[src/rtl/wb_quadrature_gen.sv]
// Wishbone-programmed rotary-encoder emulator: emits Gray-coded A/B detent
// steps and an active-low switch pulse on flop-driven pins.
module wb_quadrature_gen #(
   parameter int DATA_WIDTH      = 8,
   parameter int REG_ADDR_STEPS  = 0,
   parameter int REG_ADDR_PERIOD = 1,
   parameter int REG_ADDR_CTRL   = 2,
   parameter int PRESCALE        = 1000,
   parameter int SW_HOLD_CYCLES  = 50000
) (
   input  logic                  clk,
   input  logic                  reset_n,
   input  logic                  stb_i,
   input  logic                  we_i,
   input  logic [DATA_WIDTH-1:0] adr_wr_i,
   input  logic [DATA_WIDTH-1:0] adr_rd_i,
   input  logic [DATA_WIDTH-1:0] dat_i,
   output logic [DATA_WIDTH-1:0] dat_o,
   output logic                  ack_o,
   output logic                  enc_clk_o,
   output logic                  enc_dt_o,
   output logic                  enc_sw_o
);

   localparam int PW = (PRESCALE > 1) ? $clog2(PRESCALE) : 1;
   localparam int SW = (SW_HOLD_CYCLES > 1) ? $clog2(SW_HOLD_CYCLES + 1) : 1;
   localparam logic [PW-1:0]         PRESC_LAST  = PW'(PRESCALE - 1);
   localparam logic [SW-1:0]         SW_LOAD     = SW'(SW_HOLD_CYCLES - 1);
   localparam logic [DATA_WIDTH-1:0] ADDR_STEPS  = DATA_WIDTH'(REG_ADDR_STEPS);
   localparam logic [DATA_WIDTH-1:0] ADDR_PERIOD = DATA_WIDTH'(REG_ADDR_PERIOD);
   localparam logic [DATA_WIDTH-1:0] ADDR_CTRL   = DATA_WIDTH'(REG_ADDR_CTRL);
   localparam logic [DATA_WIDTH-1:0] ONE_D       = DATA_WIDTH'(1);
   localparam logic [DATA_WIDTH-1:0] ZERO_D      = DATA_WIDTH'(0);

   typedef enum logic [0:0] {ST_IDLE = 1'b0, ST_RUN = 1'b1} state_t;

   state_t                  state_r;
   logic                    wr_pend_r;
   logic [DATA_WIDTH-1:0]   wr_adr_r;
   logic [DATA_WIDTH-1:0]   wr_dat_r;
   logic [DATA_WIDTH-1:0]   remaining_r;
   logic [DATA_WIDTH-1:0]   period_r;
   logic [DATA_WIDTH-1:0]   per_q_r;
   logic [DATA_WIDTH-1:0]   tick_cnt_r;
   logic [PW-1:0]           presc_cnt_r;
   logic [1:0]              phase_idx_r;
   logic                    dir_ccw_r;
   logic                    ovr_r;
   logic [SW-1:0]           sw_cnt_r;
   logic                    enc_clk_r;
   logic                    enc_dt_r;
   logic                    enc_sw_r;

   logic                    wr_steps_s;
   logic                    wr_period_s;
   logic                    wr_ctrl_s;
   logic                    abort_s;
   logic                    press_s;
   logic                    clr_ovr_s;
   logic [DATA_WIDTH-1:0]   period_eff_s;
   logic                    quarter_end_s;
   logic [DATA_WIDTH-1:0]   remaining_next_s;
   logic [DATA_WIDTH-1:0]   rd_data_s;

   // {A,B} code for a quarter phase; both directions end a detent on 11
   function automatic logic [1:0] quad_code_f(input logic ccw, input logic [1:0] idx);
      logic [1:0] code;
      case (idx)
         2'd0:    code = ccw ? 2'b10 : 2'b01;
         2'd1:    code = 2'b00;
         2'd2:    code = ccw ? 2'b01 : 2'b10;
         2'd3:    code = 2'b11;
         default: code = 2'b11;
      endcase
      return code;
   endfunction

   // Decode of the write captured on the previous edge
   always_comb begin
      wr_steps_s  = wr_pend_r && (wr_adr_r == ADDR_STEPS);
      wr_period_s = wr_pend_r && (wr_adr_r == ADDR_PERIOD);
      wr_ctrl_s   = wr_pend_r && (wr_adr_r == ADDR_CTRL);
      abort_s     = wr_ctrl_s && wr_dat_r[1];
      press_s     = wr_ctrl_s && wr_dat_r[0] && !wr_dat_r[1];
      clr_ovr_s   = wr_ctrl_s && wr_dat_r[2];
      if (period_r == ZERO_D) begin
         period_eff_s = ONE_D;
      end else begin
         period_eff_s = period_r;
      end
      quarter_end_s = (presc_cnt_r == PRESC_LAST) && (tick_cnt_r == per_q_r - ONE_D);
      if (dir_ccw_r) begin
         remaining_next_s = remaining_r + ONE_D;
      end else begin
         remaining_next_s = remaining_r - ONE_D;
      end
   end

   // Register the Wishbone write so it takes effect one edge later
   always_ff @(posedge clk) begin
      if (!reset_n) begin
         wr_pend_r <= 1'b0;
         wr_adr_r  <= ZERO_D;
         wr_dat_r  <= ZERO_D;
      end else begin
         wr_pend_r <= stb_i && we_i;
         if (stb_i && we_i) begin
            wr_adr_r <= adr_wr_i;
            wr_dat_r <= dat_i;
         end
      end
   end

   // Period register and sticky overrun flag
   always_ff @(posedge clk) begin
      if (!reset_n) begin
         period_r <= ONE_D;
         ovr_r    <= 1'b0;
      end else begin
         if (wr_period_s) begin
            period_r <= wr_dat_r;
         end
         if (wr_steps_s && (state_r == ST_RUN)) begin
            ovr_r <= 1'b1;
         end else if (clr_ovr_s) begin
            ovr_r <= 1'b0;
         end
      end
   end

   // Step sequencer: prescaler, quarter-phase timing and A/B output flops
   always_ff @(posedge clk) begin
      if (!reset_n || abort_s) begin
         state_r     <= ST_IDLE;
         remaining_r <= ZERO_D;
         per_q_r     <= ONE_D;
         tick_cnt_r  <= ZERO_D;
         presc_cnt_r <= '0;
         phase_idx_r <= 2'd0;
         dir_ccw_r   <= 1'b0;
         enc_clk_r   <= 1'b1;
         enc_dt_r    <= 1'b1;
      end else begin
         case (state_r)
            ST_IDLE: begin
               enc_clk_r <= 1'b1;
               enc_dt_r  <= 1'b1;
               if (wr_steps_s && (wr_dat_r != ZERO_D)) begin
                  state_r                <= ST_RUN;
                  remaining_r            <= wr_dat_r;
                  dir_ccw_r              <= wr_dat_r[DATA_WIDTH-1];
                  phase_idx_r            <= 2'd0;
                  presc_cnt_r            <= '0;
                  tick_cnt_r             <= ZERO_D;
                  per_q_r                <= period_eff_s;
                  {enc_clk_r, enc_dt_r}  <= quad_code_f(wr_dat_r[DATA_WIDTH-1], 2'd0);
               end
            end
            ST_RUN: begin
               if (presc_cnt_r == PRESC_LAST) begin
                  presc_cnt_r <= '0;
                  if (quarter_end_s) begin
                     tick_cnt_r <= ZERO_D;
                     per_q_r    <= period_eff_s;
                     if (phase_idx_r == 2'd3) begin
                        remaining_r <= remaining_next_s;
                        phase_idx_r <= 2'd0;
                        if (remaining_next_s == ZERO_D) begin
                           state_r   <= ST_IDLE;
                           enc_clk_r <= 1'b1;
                           enc_dt_r  <= 1'b1;
                        end else begin
                           {enc_clk_r, enc_dt_r} <= quad_code_f(dir_ccw_r, 2'd0);
                        end
                     end else begin
                        phase_idx_r           <= phase_idx_r + 2'd1;
                        {enc_clk_r, enc_dt_r} <= quad_code_f(dir_ccw_r, phase_idx_r + 2'd1);
                     end
                  end else begin
                     tick_cnt_r <= tick_cnt_r + ONE_D;
                  end
               end else begin
                  presc_cnt_r <= presc_cnt_r + PW'(1);
               end
            end
            default: begin
               state_r   <= ST_IDLE;
               enc_clk_r <= 1'b1;
               enc_dt_r  <= 1'b1;
            end
         endcase
      end
   end

   // Switch pulse: a press (re)loads the full hold, abort releases at once
   always_ff @(posedge clk) begin
      if (!reset_n || abort_s) begin
         enc_sw_r <= 1'b1;
         sw_cnt_r <= '0;
      end else if (press_s) begin
         enc_sw_r <= 1'b0;
         sw_cnt_r <= SW_LOAD;
      end else if (sw_cnt_r != '0) begin
         sw_cnt_r <= sw_cnt_r - SW'(1);
      end else begin
         enc_sw_r <= 1'b1;
      end
   end

   // Combinational read mux
   always_comb begin
      if (adr_rd_i == ADDR_STEPS) begin
         rd_data_s = remaining_r;
      end else if (adr_rd_i == ADDR_PERIOD) begin
         rd_data_s = period_r;
      end else if (adr_rd_i == ADDR_CTRL) begin
         rd_data_s = {{(DATA_WIDTH-4){1'b0}}, ovr_r, ~enc_sw_r, (state_r == ST_RUN), phase_idx_r[0]};
      end else begin
         rd_data_s = ZERO_D;
      end
   end

   assign dat_o     = rd_data_s;
   assign ack_o     = stb_i;
   assign enc_clk_o = enc_clk_r;
   assign enc_dt_o  = enc_dt_r;
   assign enc_sw_o  = enc_sw_r;

endmodule

[config.mk]
export PLATFORM = asap7
export DESIGN_NAME = wb_quadrature_gen
export DESIGN_NICKNAME = d
export VERILOG_FILES = /design/src/rtl/wb_quadrature_gen.sv
export SDC_FILE = /design/constraint.sdc
export NUM_CORES = 1
export LEC_CHECK = 0
export BUFFER_PORTS_ARGS = -buffer_cell BUFx2_ASAP7_75t_R
export CAP_MARGIN = 10
export CELL_PAD_IN_SITES_DETAIL_PLACEMENT = 0
export CELL_PAD_IN_SITES_GLOBAL_PLACEMENT = 1
export CORE_MARGIN = 1
export CORE_UTILIZATION = 35
export CORNER = WC
export CTS_CLUSTER_SIZE = 14
export DETAILED_ROUTE_END_ITERATION = 10
export GPL_TIMING_DRIVEN = 1
export PLACE_DENSITY = 0.73
export SYNTH_ARGS = -nofsm -noshare
export SYNTH_HDL_FRONTEND = slang
export SYNTH_SLANG_ARGS = --single-unit
[constraint.sdc]
# times in ps, capacitances in fF
create_clock -name clk -period 656 [get_ports clk]
set_clock_uncertainty 10 [all_clocks]
set_input_delay 131.2 -clock clk [delete_from_list [all_inputs] [get_ports clk]]
set_output_delay 131.2 -clock clk [all_outputs]
set_load 0.5 [all_outputs]
After elaboration in Yosys (flattened, before gate mapping)
Cells that the tools add are included.
Word-level totals
  register bits: 83
  latch bits: 0
  bits in writable memories: 0
  memory bits (read-only): 0
  input bits: 28
  output and inout bits: 12
  logic and storage cells: 124
  memories kept: 0
Cells by class
  $add $sub $neg: 7
  multiply operators: 0
  div/mod/pow operators: 0
  order comparisons: 0
  equal/unequal tests: 15
  shifts and indexed selects: 0
  muxes and demuxes: 54
  bitwise operators: 2
  reductions and logical operators: 29
Operator list (count)
  two-way mux 8 bit: 14
  case mux 8 bit (2 select lines): 3
  zero test 8 bit: 4
  two-way mux 16 bit: 2
  two-way mux 10 bit: 2
  case mux 10 bit (2 select lines): 1
  two-way mux 1 bit: 19
  adder 8 x 1 -> 8 bit (second input constant): 2
  == test 8 x 1 -> 1 bit (second input constant): 2
  == test 8 x 2 -> 1 bit (second input constant): 2
  nonzero test 16 bit: 1
  subtractor 16 x 1 -> 16 bit (second input constant): 1
  subtractor 8 x 1 -> 8 bit (second input constant): 2
  two-way mux 2 bit: 7
  logical AND 1 bit: 11
  adder 10 x 1 -> 10 bit (second input constant): 1
  == test 10 bit (second input constant): 1
  == test 8 bit: 1
  case mux 2 bit (4 select lines): 1
  nonzero test 8 bit: 1
  == test 2 bit (second input constant): 3
  != test 2 x 1 -> 1 bit (second input constant): 3
  case mux 1 bit (2 select lines): 3
  AND reduction 2 bit: 3
  other kinds (13): 17

Logic depth before layout (Yosys ltp)
Gate-level depths: netlist of run 1.
  depth in word-level cells: 8
  depth in mapped cells: 10
  depth with buffers taken out: 9

Worst setup path after synthesis of run 1
Ideal clock, no wire load.
  kind: register to register
  start point: reg presc_cnt_r[0]
  end point: reg tick_cnt_r[7]
  library setup time: 28.1 ps
  arrival: 593.4 ps
  data required time: 617.9 ps
  slack: 24.6 ps
  stages on the path, launching flop included: 9
  cell sequence: DFFHQNx1 -> OR3x1 -> OR5x1 -> OA21x2 -> BUFx3 -> OR5x1 -> OR5x1 -> XOR2x2 -> AND2x2
Between the ends
  word-level cells in the longest chain between the ends: 5
  elaborated cells on any way between the ends: 7
RTL lines
  from (decl): line 45  | logic [PW-1:0] presc_cnt_r;
  from (signal assigned): line 183  | presc_cnt_r <= presc_cnt_r + PW'(1);
  == test 10 bit (*): line 91, 160
  logical AND 1 bit: line 91  | quarter_end_s = (presc_cnt_r == PRESC_LAST) && (tick_cnt_r == per_q_r - ONE_D);
  two-way mux 8 bit: line 162  | if (quarter_end_s) begin
  two-way mux 8 bit: line 160  | if (presc_cnt_r == PRESC_LAST) begin
  case mux 8 bit (2 select lines): line 144  | case (state_r)
  to (signal assigned): line 180  | tick_cnt_r <= tick_cnt_r + ONE_D;
  to (decl): line 44  | logic [DATA_WIDTH-1:0] tick_cnt_r;
Every way passes the cells marked *; elsewhere a longest branch is shown, timed or not. The select of a mux whose other input is x is not followed.
A chain may end at the register's enable or synchronous reset.

Worst setup path in the final report of run 1
  start point: reg presc_cnt_r[2]
  end point: reg tick_cnt_r[7]
Same word-level chain as after synthesis.

==> results.ini, run 1 <==
[floorplanning]
pin_count=40
core_um2=197.9
die_area_um2=260.6
die_w_um=16.14
die-height_um=16.14
rows=52
start_util_pct=35.39

[layout]
areaGrowthSynthToFinish_pct=5.538
finalNonFillerCells=673
drive_above_1_share_pct=37.08
antenna_cells=0
layout.nets=593

[yosys]
synth_top_flop_cell=DFFHQNx1
synthArstFlopShare_pct=0
yosysMostFrequentCell=DFFHQNx1
synth_seq_cells=83
synth_area_leader_cell=DFFHQNx1
synth_top_area_share_pct=34.56
synth-seq-area-share_pct=34.56
yosysUniqueCellTypes=30
synth_fp_nets=590
synthesis.area_um2=70.03
synth_common_cells=83 x DFFHQNx1, 64 x NAND2x1, 53 x INVx1
synth.top_cells.by_area=DFFHQNx1 35%, NAND2x1 8.0%, OA211x2 7.7%
ys_warn_count=1
syn_inst=561
avgSynthCellArea_um2=0.1248

[routing]
via_per_inst=6.911
routedWlPerCell_um=1.908
ant_nets=0
drt_iter0_drc=139
dr.pass1.iters=3
dr_total_vias=4651
drcViolationCount=0
wl_um=1284

[critical_path]
critPathCaptureType=register
crit_path_cell_trace=OR3x1, OR5x1, OR5x1, OR5x1, AO21x1, AND2x2, AND2x2
cpMostUsedCell=OR5x1
start_kind=register
crit_arrival_ps=713
cp_slowest_cell=AO21x1
cp_slowest_stage_delay_ps=107
cp.required_ps=741
path_class=reg -> reg
worst-path-buf-inv=0
path_max_fanout=19
crit_family=simple AND/OR/NAND/NOR gates

[place]
port-buffer-count=39
gp_congestion=0.6059
dp_cells=657
hpwl_um=968
preCtsSetupSlack_ps=32.66

[clocking]
clkTransAtPathRegs_ps=42
htree_levels=3
cts_tree=built
cts.repair.resized=0
insertion_delay_ps=97
clk_path_buf_depth=2
cts_setup_buffers=0
cts-buffers-inserted=9
holdBufCountCts=0
clockRootBuffer=BUFx4
cts.sinks=83

[status]
outcome=complete, no violations

[sta]
finalCritPeriodShare_pct=95.73
period_minus_slack_ps=628.0
tightest_slew_ps=234.3
finalSetupViolations=0
fmax_mhz=1592
setup-tns-final_ps=0
max_slew_margin_pct=26.79
worst_slack_ps=27.98
drv_slew=0
hold_viol=0
grt_setup_unrepaired=no

[power]
powerDensity_nw_per_um2=4278
peakVddDrop_mv=1.283
leakagePower_uw=0.9629

[global_route]
gr-usage-all-layers_pct=6.090
grt_pass1_vias=4397
grt_max_degree=41
overflow=0
grt_pass1_wl_um=2091

[job]
cap_violations=0

[worst_hold_path]
worst_hold_path_type=in -> reg

==> metrics by stage <==
stage	power [µW]	hold WS, ps	util [%]	instance area (µm²)
2_1_floorplan	233.5	88.06	-	70.03
3_3_place_gp	238.2	93.41	36.16	71.54
3_5_place_dp	239.9	95.67	36.16	71.54
4_1_cts	317.8	43.44	37.35	73.91
5_1_grt	326.6	37.64	37.35	73.91
6_report	316.2	46.34	37.35	73.91
==> per-layer routing <==
| layer | GRT usage (%) | wire length, µm |
|---|---|---|
| M5 | 0.9347 | 16 |
| M3 | 11.62 | 606 |
| M4 | 2.595 | 94 |
| M7 | 0 | 0 |
| M2 | 14.52 | 567 |
| M6 | 0 | 0 |
==> area by class of cell <==
type                       instances  area (µm²)
fill                             952       124.0
multi-input combinational        363       38.04
sequential                        83       24.20
timing repair buffer              54       3.951
tap                              104       3.033
inverter                          53       2.318
clock buffer                      11       1.473
clock inverter                     5      0.8894
==> report_power, final <==
part | switching [µW] | internal (µW) | leakage (µW) | total (µW)
Sequential | 10.7 | 138 | 0.220 | 148
Combinational | 34.8 | 51.2 | 0.709 | 86.7
Clock | 43.9 | 37.1 | 0.0343 | 81.0
Total | 89.3 | 226 | 0.963 | 316
==> cells in the final DEF (no fill, tap or decap) <==
cell          instances
AND2x2               26
AND3x1               28
AND4x1               17
AND5x1                5
AO21x1               25
AO221x1               2
AO31x2                1
AO32x1                3
AOI211x1              5
AOI21x1              14
BUFx2                53
BUFx24                1
BUFx3                 1
BUFx4                 9
BUFx4f                1
CKINVDCx5p33          2
DFFHQNx1             83
FAx1                  1
INVx1                53
INVx3                 2
INVx5                 1
NAND2x1              64
NOR2x1               13
NOR3x1                2
OA211x2              46
OA21x2               29
OAI21x1               7
OR2x2                 8
OR3x1                21
OR4x1                 7
OR4x2                 3
OR5x1                 8
XNOR2x2              25
XOR2x2                3
==> cells by family after synthesis <==
group                      Yosys count  share of synthesized area, %
and+or+nand+nor                    202                         26.61
AOI/OAI and AO/OA                  132                         21.01
buffers and inverters              115                         11.12
DFF                                 83                         34.56
xor gates and xnor gates            28                         6.413
adders and majority gates            1                        0.2915
==> worst paths after layout <==
check,endpoint,cells after the start,start,slack (ps)
worst min register to register,presc_cnt_r[4],2,presc_cnt_r[3],93
worst max-delay path,tick_cnt_r[7],7,presc_cnt_r[2],28
worst min-delay path,wr_pend_r,2,we_i,46
worst max register to register,tick_cnt_r[7],7,presc_cnt_r[2],28
==> sequential cells by signal (all words and copies together) (netlist names) <==
signal,count
period_r,8
dir_ccw_r,1
wr_pend_r,1
per_q_r,8
enc_clk_o,1
wr_dat_r,8
enc_sw_o,1
phase_idx_r,2
ovr_r,1
tick_cnt_r,8
enc_dt_o,1
remaining_r,8
wr_adr_r,8
presc_cnt_r,10
state_r,1
sw_cnt_r,16
(Power assumes the default switching activity.)
==> run 2: changes to the inputs <==
--- a/config.mk
+++ b/config.mk
@@ -15,6 +15,7 @@
 export CTS_CLUSTER_SIZE = 14
 export DETAILED_ROUTE_END_ITERATION = 10
 export GPL_TIMING_DRIVEN = 1
+export MAX_ROUTING_LAYER = M5
 export PLACE_DENSITY = 0.73
 export SYNTH_ARGS = -nofsm -noshare
 export SYNTH_HDL_FRONTEND = slang
==> run 2 against run 1 <==
Net effect:
- critical path depth rose by 1
- clock-buffer cell count increased by 1
- cell area rose by 0.45%
- largest cell class unchanged
==> results.ini, run 2 (synthesized netlist as in run 1, its figures left out) <==
[status]
outcome=complete, no violations  ; unchanged

[power]
powerDensity_nw_per_um2=4401  ; was 4278 nW/µm²
peakVddDrop_mv=1.443  ; was 1.283 mV
power_uw=326.7  ; was 316.2 µW
leakagePower_uw=0.9712  ; was 0.9629 µW

[sta]
finalSetupViolations=0  ; unchanged
setup-tns-final_ps=0  ; unchanged
tightest_slew_ps=215.7  ; was 234.3 ps
grt_setup_unrepaired=no  ; unchanged
fmax_mhz=1587  ; was 1592 MHz
period_minus_slack_ps=630.2  ; was 628.0 ps
whs_ps=46.19  ; was 46.34 ps
hold_viol=0  ; unchanged
finalCritPeriodShare_pct=96.06  ; was 95.73%
max_slew_margin_pct=32.58  ; was 26.79%
worst_slack_ps=25.83  ; was 27.98 ps
drv_slew=0  ; unchanged

[global_route]
grt_max_degree=41  ; unchanged
grt_pass1_vias=4392  ; was 4397
overflow=0  ; unchanged
grt_pass1_wl_um=2098  ; was 2091 µm
gr-usage-all-layers_pct=7.912  ; was 6.090%

[worst_hold_path]
worst_hold_path_type=in -> reg  ; unchanged
holdCritStartpoint=we_i  ; unchanged
hold_depth=2  ; unchanged
hold-path-endpoint=wr_pend_r  ; unchanged

[critical_path]
critPathCaptureType=register  ; unchanged
cp.required_ps=722  ; was 741 ps
r2r-start=presc_cnt_r[2]  ; unchanged
cpMostUsedCell=OR5x1  ; unchanged
path_max_fanout=9  ; was 19
cp_slowest_cell=DFFHQNx1  ; was AO21x1
r2r_slack_ps=26  ; was 28 ps
crit_family=simple AND/OR/NAND/NOR gates  ; unchanged
path_class=reg -> reg  ; unchanged
rr_endpoint=remaining_r[4]  ; was tick_cnt_r[7]
cp_slowest_stage_delay_ps=94  ; was 107 ps
rr_worst_depth=8  ; was 7
crit_arrival_ps=696  ; was 713 ps
worst-path-buf-inv=1  ; was 0
crit_path_cell_trace=OR3x1, OR5x1, OR5x1, OR5x1, BUFx2, OAI21x1, OA211x2, OA21x2  ; was OR3x1, OR5x1, OR5x1, OR5x1, AO21x1, AND2x2, AND2x2
start_kind=register  ; unchanged

[layout]
layout_common_cells=83 x DFFHQNx1, 64 x NAND2x1, 54 x BUFx2, 53 x INVx1, 46 x OA211x2  ; was 83 x DFFHQNx1, 64 x NAND2x1, 53 x INVx1, 53 x BUFx2, 46 x OA211x2
final_common_cell=DFFHQNx1  ; unchanged
finalNonFillerCells=673  ; unchanged
reg_top3=sw_cnt_r x16, presc_cnt_r x10  ; unchanged
antenna_cells=0  ; unchanged
largest_reg_flops=16  ; unchanged
fillerInstances=950  ; was 952
layout.nets=593  ; unchanged
drive_above_1_share_pct=37.26  ; was 37.08%
areaGrowthSynthToFinish_pct=6.017  ; was 5.538%
largest-register=sw_cnt_r  ; unchanged

[clocking]
clockRootBuffer=BUFx4  ; unchanged
insertion_delay_ps=97  ; about the same
htree_levels=3  ; unchanged
cts-buffers-inserted=9  ; unchanged
clk_path_buf_depth=2  ; unchanged
cts.sinks=83  ; unchanged
cts_setup_buffers=0  ; unchanged
clkTransAtPathRegs_ps=42  ; about the same
cts_tree=built  ; unchanged

[floorplanning]
rows=52  ; unchanged
start_util_pct=35.39  ; unchanged
die_w_um=16.14  ; unchanged
pin_count=40  ; unchanged
die_area_um2=260.6  ; unchanged
die-height_um=16.14  ; unchanged
core_um2=197.9  ; unchanged

[routing]
dr.pass1.iters=4  ; was 3
drcViolationCount=0  ; unchanged
dr_total_vias=4668  ; was 4651
routedWlPerCell_um=1.906  ; was 1.908 µm
via_per_inst=6.936  ; was 6.911
ant_nets=0  ; unchanged
drt_iter0_drc=134  ; was 139
wl_um=1283  ; was 1284 µm

[place]
dp_cells=657  ; unchanged
port-buffer-count=39  ; unchanged
preCtsSetupSlack_ps=24.79  ; was 32.66 ps
gp_congestion=0.6886  ; was 0.6059
hpwl_um=961.3  ; was 968 µm

[job]
cap_violations=0  ; unchanged

## run 2: cell count changes in the layout (fill, tap and decap cells not counted), sizes merged
cell	previous run	this run
INV	56	55
BUF	65	66
## run 2: how the worst max path moves through the flow
stage                              start              to  cells past startpoint
after floorplan           presc_cnt_r[0]   tick_cnt_r[7]                      8
after global placement    presc_cnt_r[2]   tick_cnt_r[7]                      7
after detailed placement  presc_cnt_r[2]   tick_cnt_r[7]                      7
after CTS                 presc_cnt_r[2]   tick_cnt_r[7]                      7
after global routing      presc_cnt_r[2]  remaining_r[5]                      8
final                     presc_cnt_r[2]  remaining_r[4]                      8
## run 2: stage by stage
step           area, µm²  util [%]
2_1_floorplan      70.03         -
3_3_place_gp       71.54     36.16
3_5_place_dp       71.54     36.16
4_1_cts            74.23     37.51
5_1_grt            74.24     37.52
6_report           74.24     37.52
## run 2: cell type report
| type | instances | area, µm² | share of cell area [%] |
|---|---|---|---|
| Clock buffer | 12 | 1.866 | 2.514 |
| Clock inverter | 4 | 0.8165 | 1.100 |
| Inverter | 53 | 2.318 | 3.123 |
| Multi-Input combinational cell | 363 | 38.05 | 51.26 |
| Sequential cell | 83 | 24.20 | 32.60 |
| Tap cell | 104 | 3.033 | 4.085 |
| Timing Repair Buffer | 54 | 3.951 | 5.322 |
## run 2: worst register-to-register path, stage delays in order, from the launching register on
cell and delay [ps]:
DFFHQNx1 94, OR3x1 67, OR5x1 94, OR5x1 66
OR5x1 83, BUFx2 54, OAI21x1 57, OA211x2 57
OA21x2 31
## run 2: routing by layer
| layer | global-route usage, % | vias up | wire, µm |
|---|---|---|---|
| M4 | 1.815 | 25 | 72 |
| M6 | - | 0 | 0 |
| M2 | 14.95 | 2547 | 587 |
| M7 | - | - | 0 |
| M5 | 1.355 | 0 | 20 |
| M3 | 11.52 | 183 | 602 |
| M1 | - | 1913 | - |
## run 2: power breakdown
group	switching, µW	internal (µW)	leakage (µW)
logic	34.7	51.1	0.709
clock network	44.2	47.5	0.0422
registers	10.6	138	0.220
## run 2: repair_timing
item	CTS	global route
resized for setup	0	1
endpoints found under the setup margin	0	2
hold buffers	0	0
==> run 3: changes to the inputs <==
--- a/config.mk
+++ b/config.mk
@@ -5,7 +5,6 @@
 export SDC_FILE = /design/constraint.sdc
 export NUM_CORES = 1
 export LEC_CHECK = 0
-export BUFFER_PORTS_ARGS = -buffer_cell BUFx2_ASAP7_75t_R
 export CAP_MARGIN = 10
 export CELL_PAD_IN_SITES_DETAIL_PLACEMENT = 0
 export CELL_PAD_IN_SITES_GLOBAL_PLACEMENT = 1
@@ -14,9 +13,10 @@
 export CORNER = WC
 export CTS_CLUSTER_SIZE = 14
 export DETAILED_ROUTE_END_ITERATION = 10
+export DONT_BUFFER_PORTS = 1
 export GPL_TIMING_DRIVEN = 1
 export MAX_ROUTING_LAYER = M5
-export PLACE_DENSITY = 0.73
+export PLACE_DENSITY_LB_ADDON = 0.1
 export SYNTH_ARGS = -nofsm -noshare
 export SYNTH_HDL_FRONTEND = slang
 export SYNTH_SLANG_ARGS = --single-unit
==> run 3 against run 2 <==
Net effect:
- global-route usage up 0.46 points
- register-to-register slack got worse by 5 ps
- sequential share of layout area rose by 1.7 points
- final cell count decreased by 5.8%
- largest power group unchanged
==> results.ini, run 3 (synthesized netlist as in run 1, its figures left out) <==
[status]
outcome=complete, no violations  ; unchanged

[layout]
antenna_cells=0  ; unchanged
final_common_cell=DFFHQNx1  ; unchanged
layout.nets=554  ; was 593
drive_above_1_share_pct=32.45  ; was 37.26%
fillerInstances=960  ; was 950
layout_common_cells=83 x DFFHQNx1, 64 x NAND2x1, 53 x INVx1, 46 x OA211x2, 29 x OA21x2  ; was 83 x DFFHQNx1, 64 x NAND2x1, 54 x BUFx2, 53 x INVx1, 46 x OA211x2
seqCellArea_um2=24.20  ; unchanged
reg_top3=sw_cnt_r x16, presc_cnt_r x10  ; unchanged
largest_reg_flops=16  ; unchanged
multiInputGateArea_um2=38.04  ; was 38.05 µm²
areaGrowthSynthToFinish_pct=0.7076  ; was 6.017%
finalNonFillerCells=634  ; was 673
largest-register=sw_cnt_r  ; unchanged
fin_util_pct=35.64  ; was 37.52%

[sta]
max_slew_margin_pct=26.43  ; was 32.58%
period_minus_slack_ps=635.2  ; was 630.2 ps
hold_viol=0  ; unchanged
finalSetupViolations=0  ; unchanged
setup-tns-final_ps=0  ; unchanged
grt_setup_unrepaired=no  ; unchanged
tightest_slew_ps=235.4  ; was 215.7 ps
drv_slew=0  ; unchanged
fmax_mhz=1574  ; was 1587 MHz
worst_slack_ps=20.76  ; was 25.83 ps
finalCritPeriodShare_pct=96.84  ; was 96.06%

[clocking]
cts_tree=built  ; unchanged
holdBufCountCts=0  ; unchanged
cts-buffers-inserted=9  ; unchanged
insertion_delay_ps=96  ; was 97 ps
cts_setup_buffers=0  ; unchanged
clkTransAtPathRegs_ps=42  ; about the same
clockRootBuffer=BUFx4  ; unchanged
cts.repair.resized=0  ; unchanged
clk_path_buf_depth=2  ; unchanged
htree_levels=3  ; unchanged
cts.sinks=83  ; unchanged

[critical_path]
path_class=reg -> reg  ; unchanged
crit_family=simple AND/OR/NAND/NOR gates  ; unchanged
worst-path-buf-inv=0  ; was 1
cp_slowest_cell=AO21x1  ; was DFFHQNx1
start_kind=register  ; unchanged
crit_arrival_ps=720  ; was 696 ps
path_max_fanout=19  ; was 9
critPathCaptureType=register  ; unchanged
cpMostUsedCell=OR5x1  ; unchanged
cp.required_ps=741  ; was 722 ps
crit_path_cell_trace=OR3x1, OR5x1, OR5x1, OR5x1, AO21x1, AND2x2, AND2x2  ; was OR3x1, OR5x1, OR5x1, OR5x1, BUFx2, OAI21x1, OA211x2, OA21x2
cp_slowest_stage_delay_ps=107  ; was 94 ps

[place]
hpwl_um=1016  ; was 961.3 µm
port-buffer-count=0  ; was 39
gp_congestion=0.6262  ; was 0.6886
preCtsSetupSlack_ps=28.76  ; was 24.79 ps
dp_cells=618  ; was 657

[floorplanning]
die_w_um=16.14  ; unchanged
rows=52  ; unchanged
pin_count=40  ; unchanged
die-height_um=16.14  ; unchanged
die_area_um2=260.6  ; unchanged
start_util_pct=35.39  ; unchanged
core_um2=197.9  ; unchanged

[global_route]
grt_pass1_wl_um=2144  ; was 2098 µm
grt_pass1_vias=4219  ; was 4392
overflow=0  ; unchanged
grt_max_degree=34  ; was 41
gr-usage-all-layers_pct=8.370  ; was 7.912%

[worst_hold_path]
worst_hold_path_type=in -> reg  ; unchanged

[routing]
ant_nets=0  ; unchanged
routedWlPerCell_um=2.156  ; was 1.906 µm
dr.pass1.iters=3  ; was 4
dr_total_vias=4516  ; was 4668
via_per_inst=7.123  ; was 6.936
wl_m4_um=60  ; was 72 µm
drt-m2-wl_um=622  ; was 587 µm
wl_um=1367  ; was 1283 µm
drcViolationCount=0  ; unchanged
drt_iter0_drc=138  ; was 134
detailroute.wirelength.m3_um=648  ; was 602 µm

[job]
cap_violations=0  ; unchanged

[power]
peakVddDrop_mv=1.164  ; was 1.443 mV
powerDensity_nw_per_um2=4292  ; was 4401 nW/µm²
leakagePower_uw=0.9055  ; was 0.9712 µW

## run 3: changes by cell type in the layout (fill, tap and decap cells not counted), sizes merged
cell / previous run / this run
BUF: 66 / 25
INV: 55 / 58
CKINVDC: 2 / 1
## run 3: cell type report
class	instances	area share, %
multi-input combinational	363	53.94
sequential	83	34.32
tap	104	4.300
inverter	53	3.287
timing repair buffer	15	1.551
clock buffer	10	1.468
clock inverter	6	1.137
## run 3: stage by stage
stage	power [µW]	area (µm²)	hold slack (ps)
6_report	302.7	70.52	14.65
5_1_grt	314.2	70.52	3.793
4_1_cts	304.9	70.52	3.309
3_5_place_dp	236.2	68.69	94.82
3_3_place_gp	236.2	68.69	92.87
2_1_floorplan	233.5	70.03	88.06
## run 3: final timing paths
kind                  start             end  slack [ps]  cells past startpoint
max          presc_cnt_r[2]   tick_cnt_r[7]          21                      7
min                 reset_n     period_r[0]          15                      1
max reg2reg  presc_cnt_r[2]   tick_cnt_r[7]          21                      7
min reg2reg  presc_cnt_r[4]  presc_cnt_r[4]          95                      2
## run 3: layer usage
layer  global-route usage, %  vias up  share of wire, %
M7                         -        -                 0
M6                         -        0                 0
M5                     2.025        0               2.5
M4                     1.635       32               4.4
M3                     12.35      137                47
M2                     15.36     2512                46
M1                         -     1835                 -
## run 3: power by group
| part | switching (µW) | internal [µW] |
|---|---|---|
| clock | 45.5 | 26.2 |
| combinational | 32.9 | 49.3 |
| sequential | 10.3 | 138 |
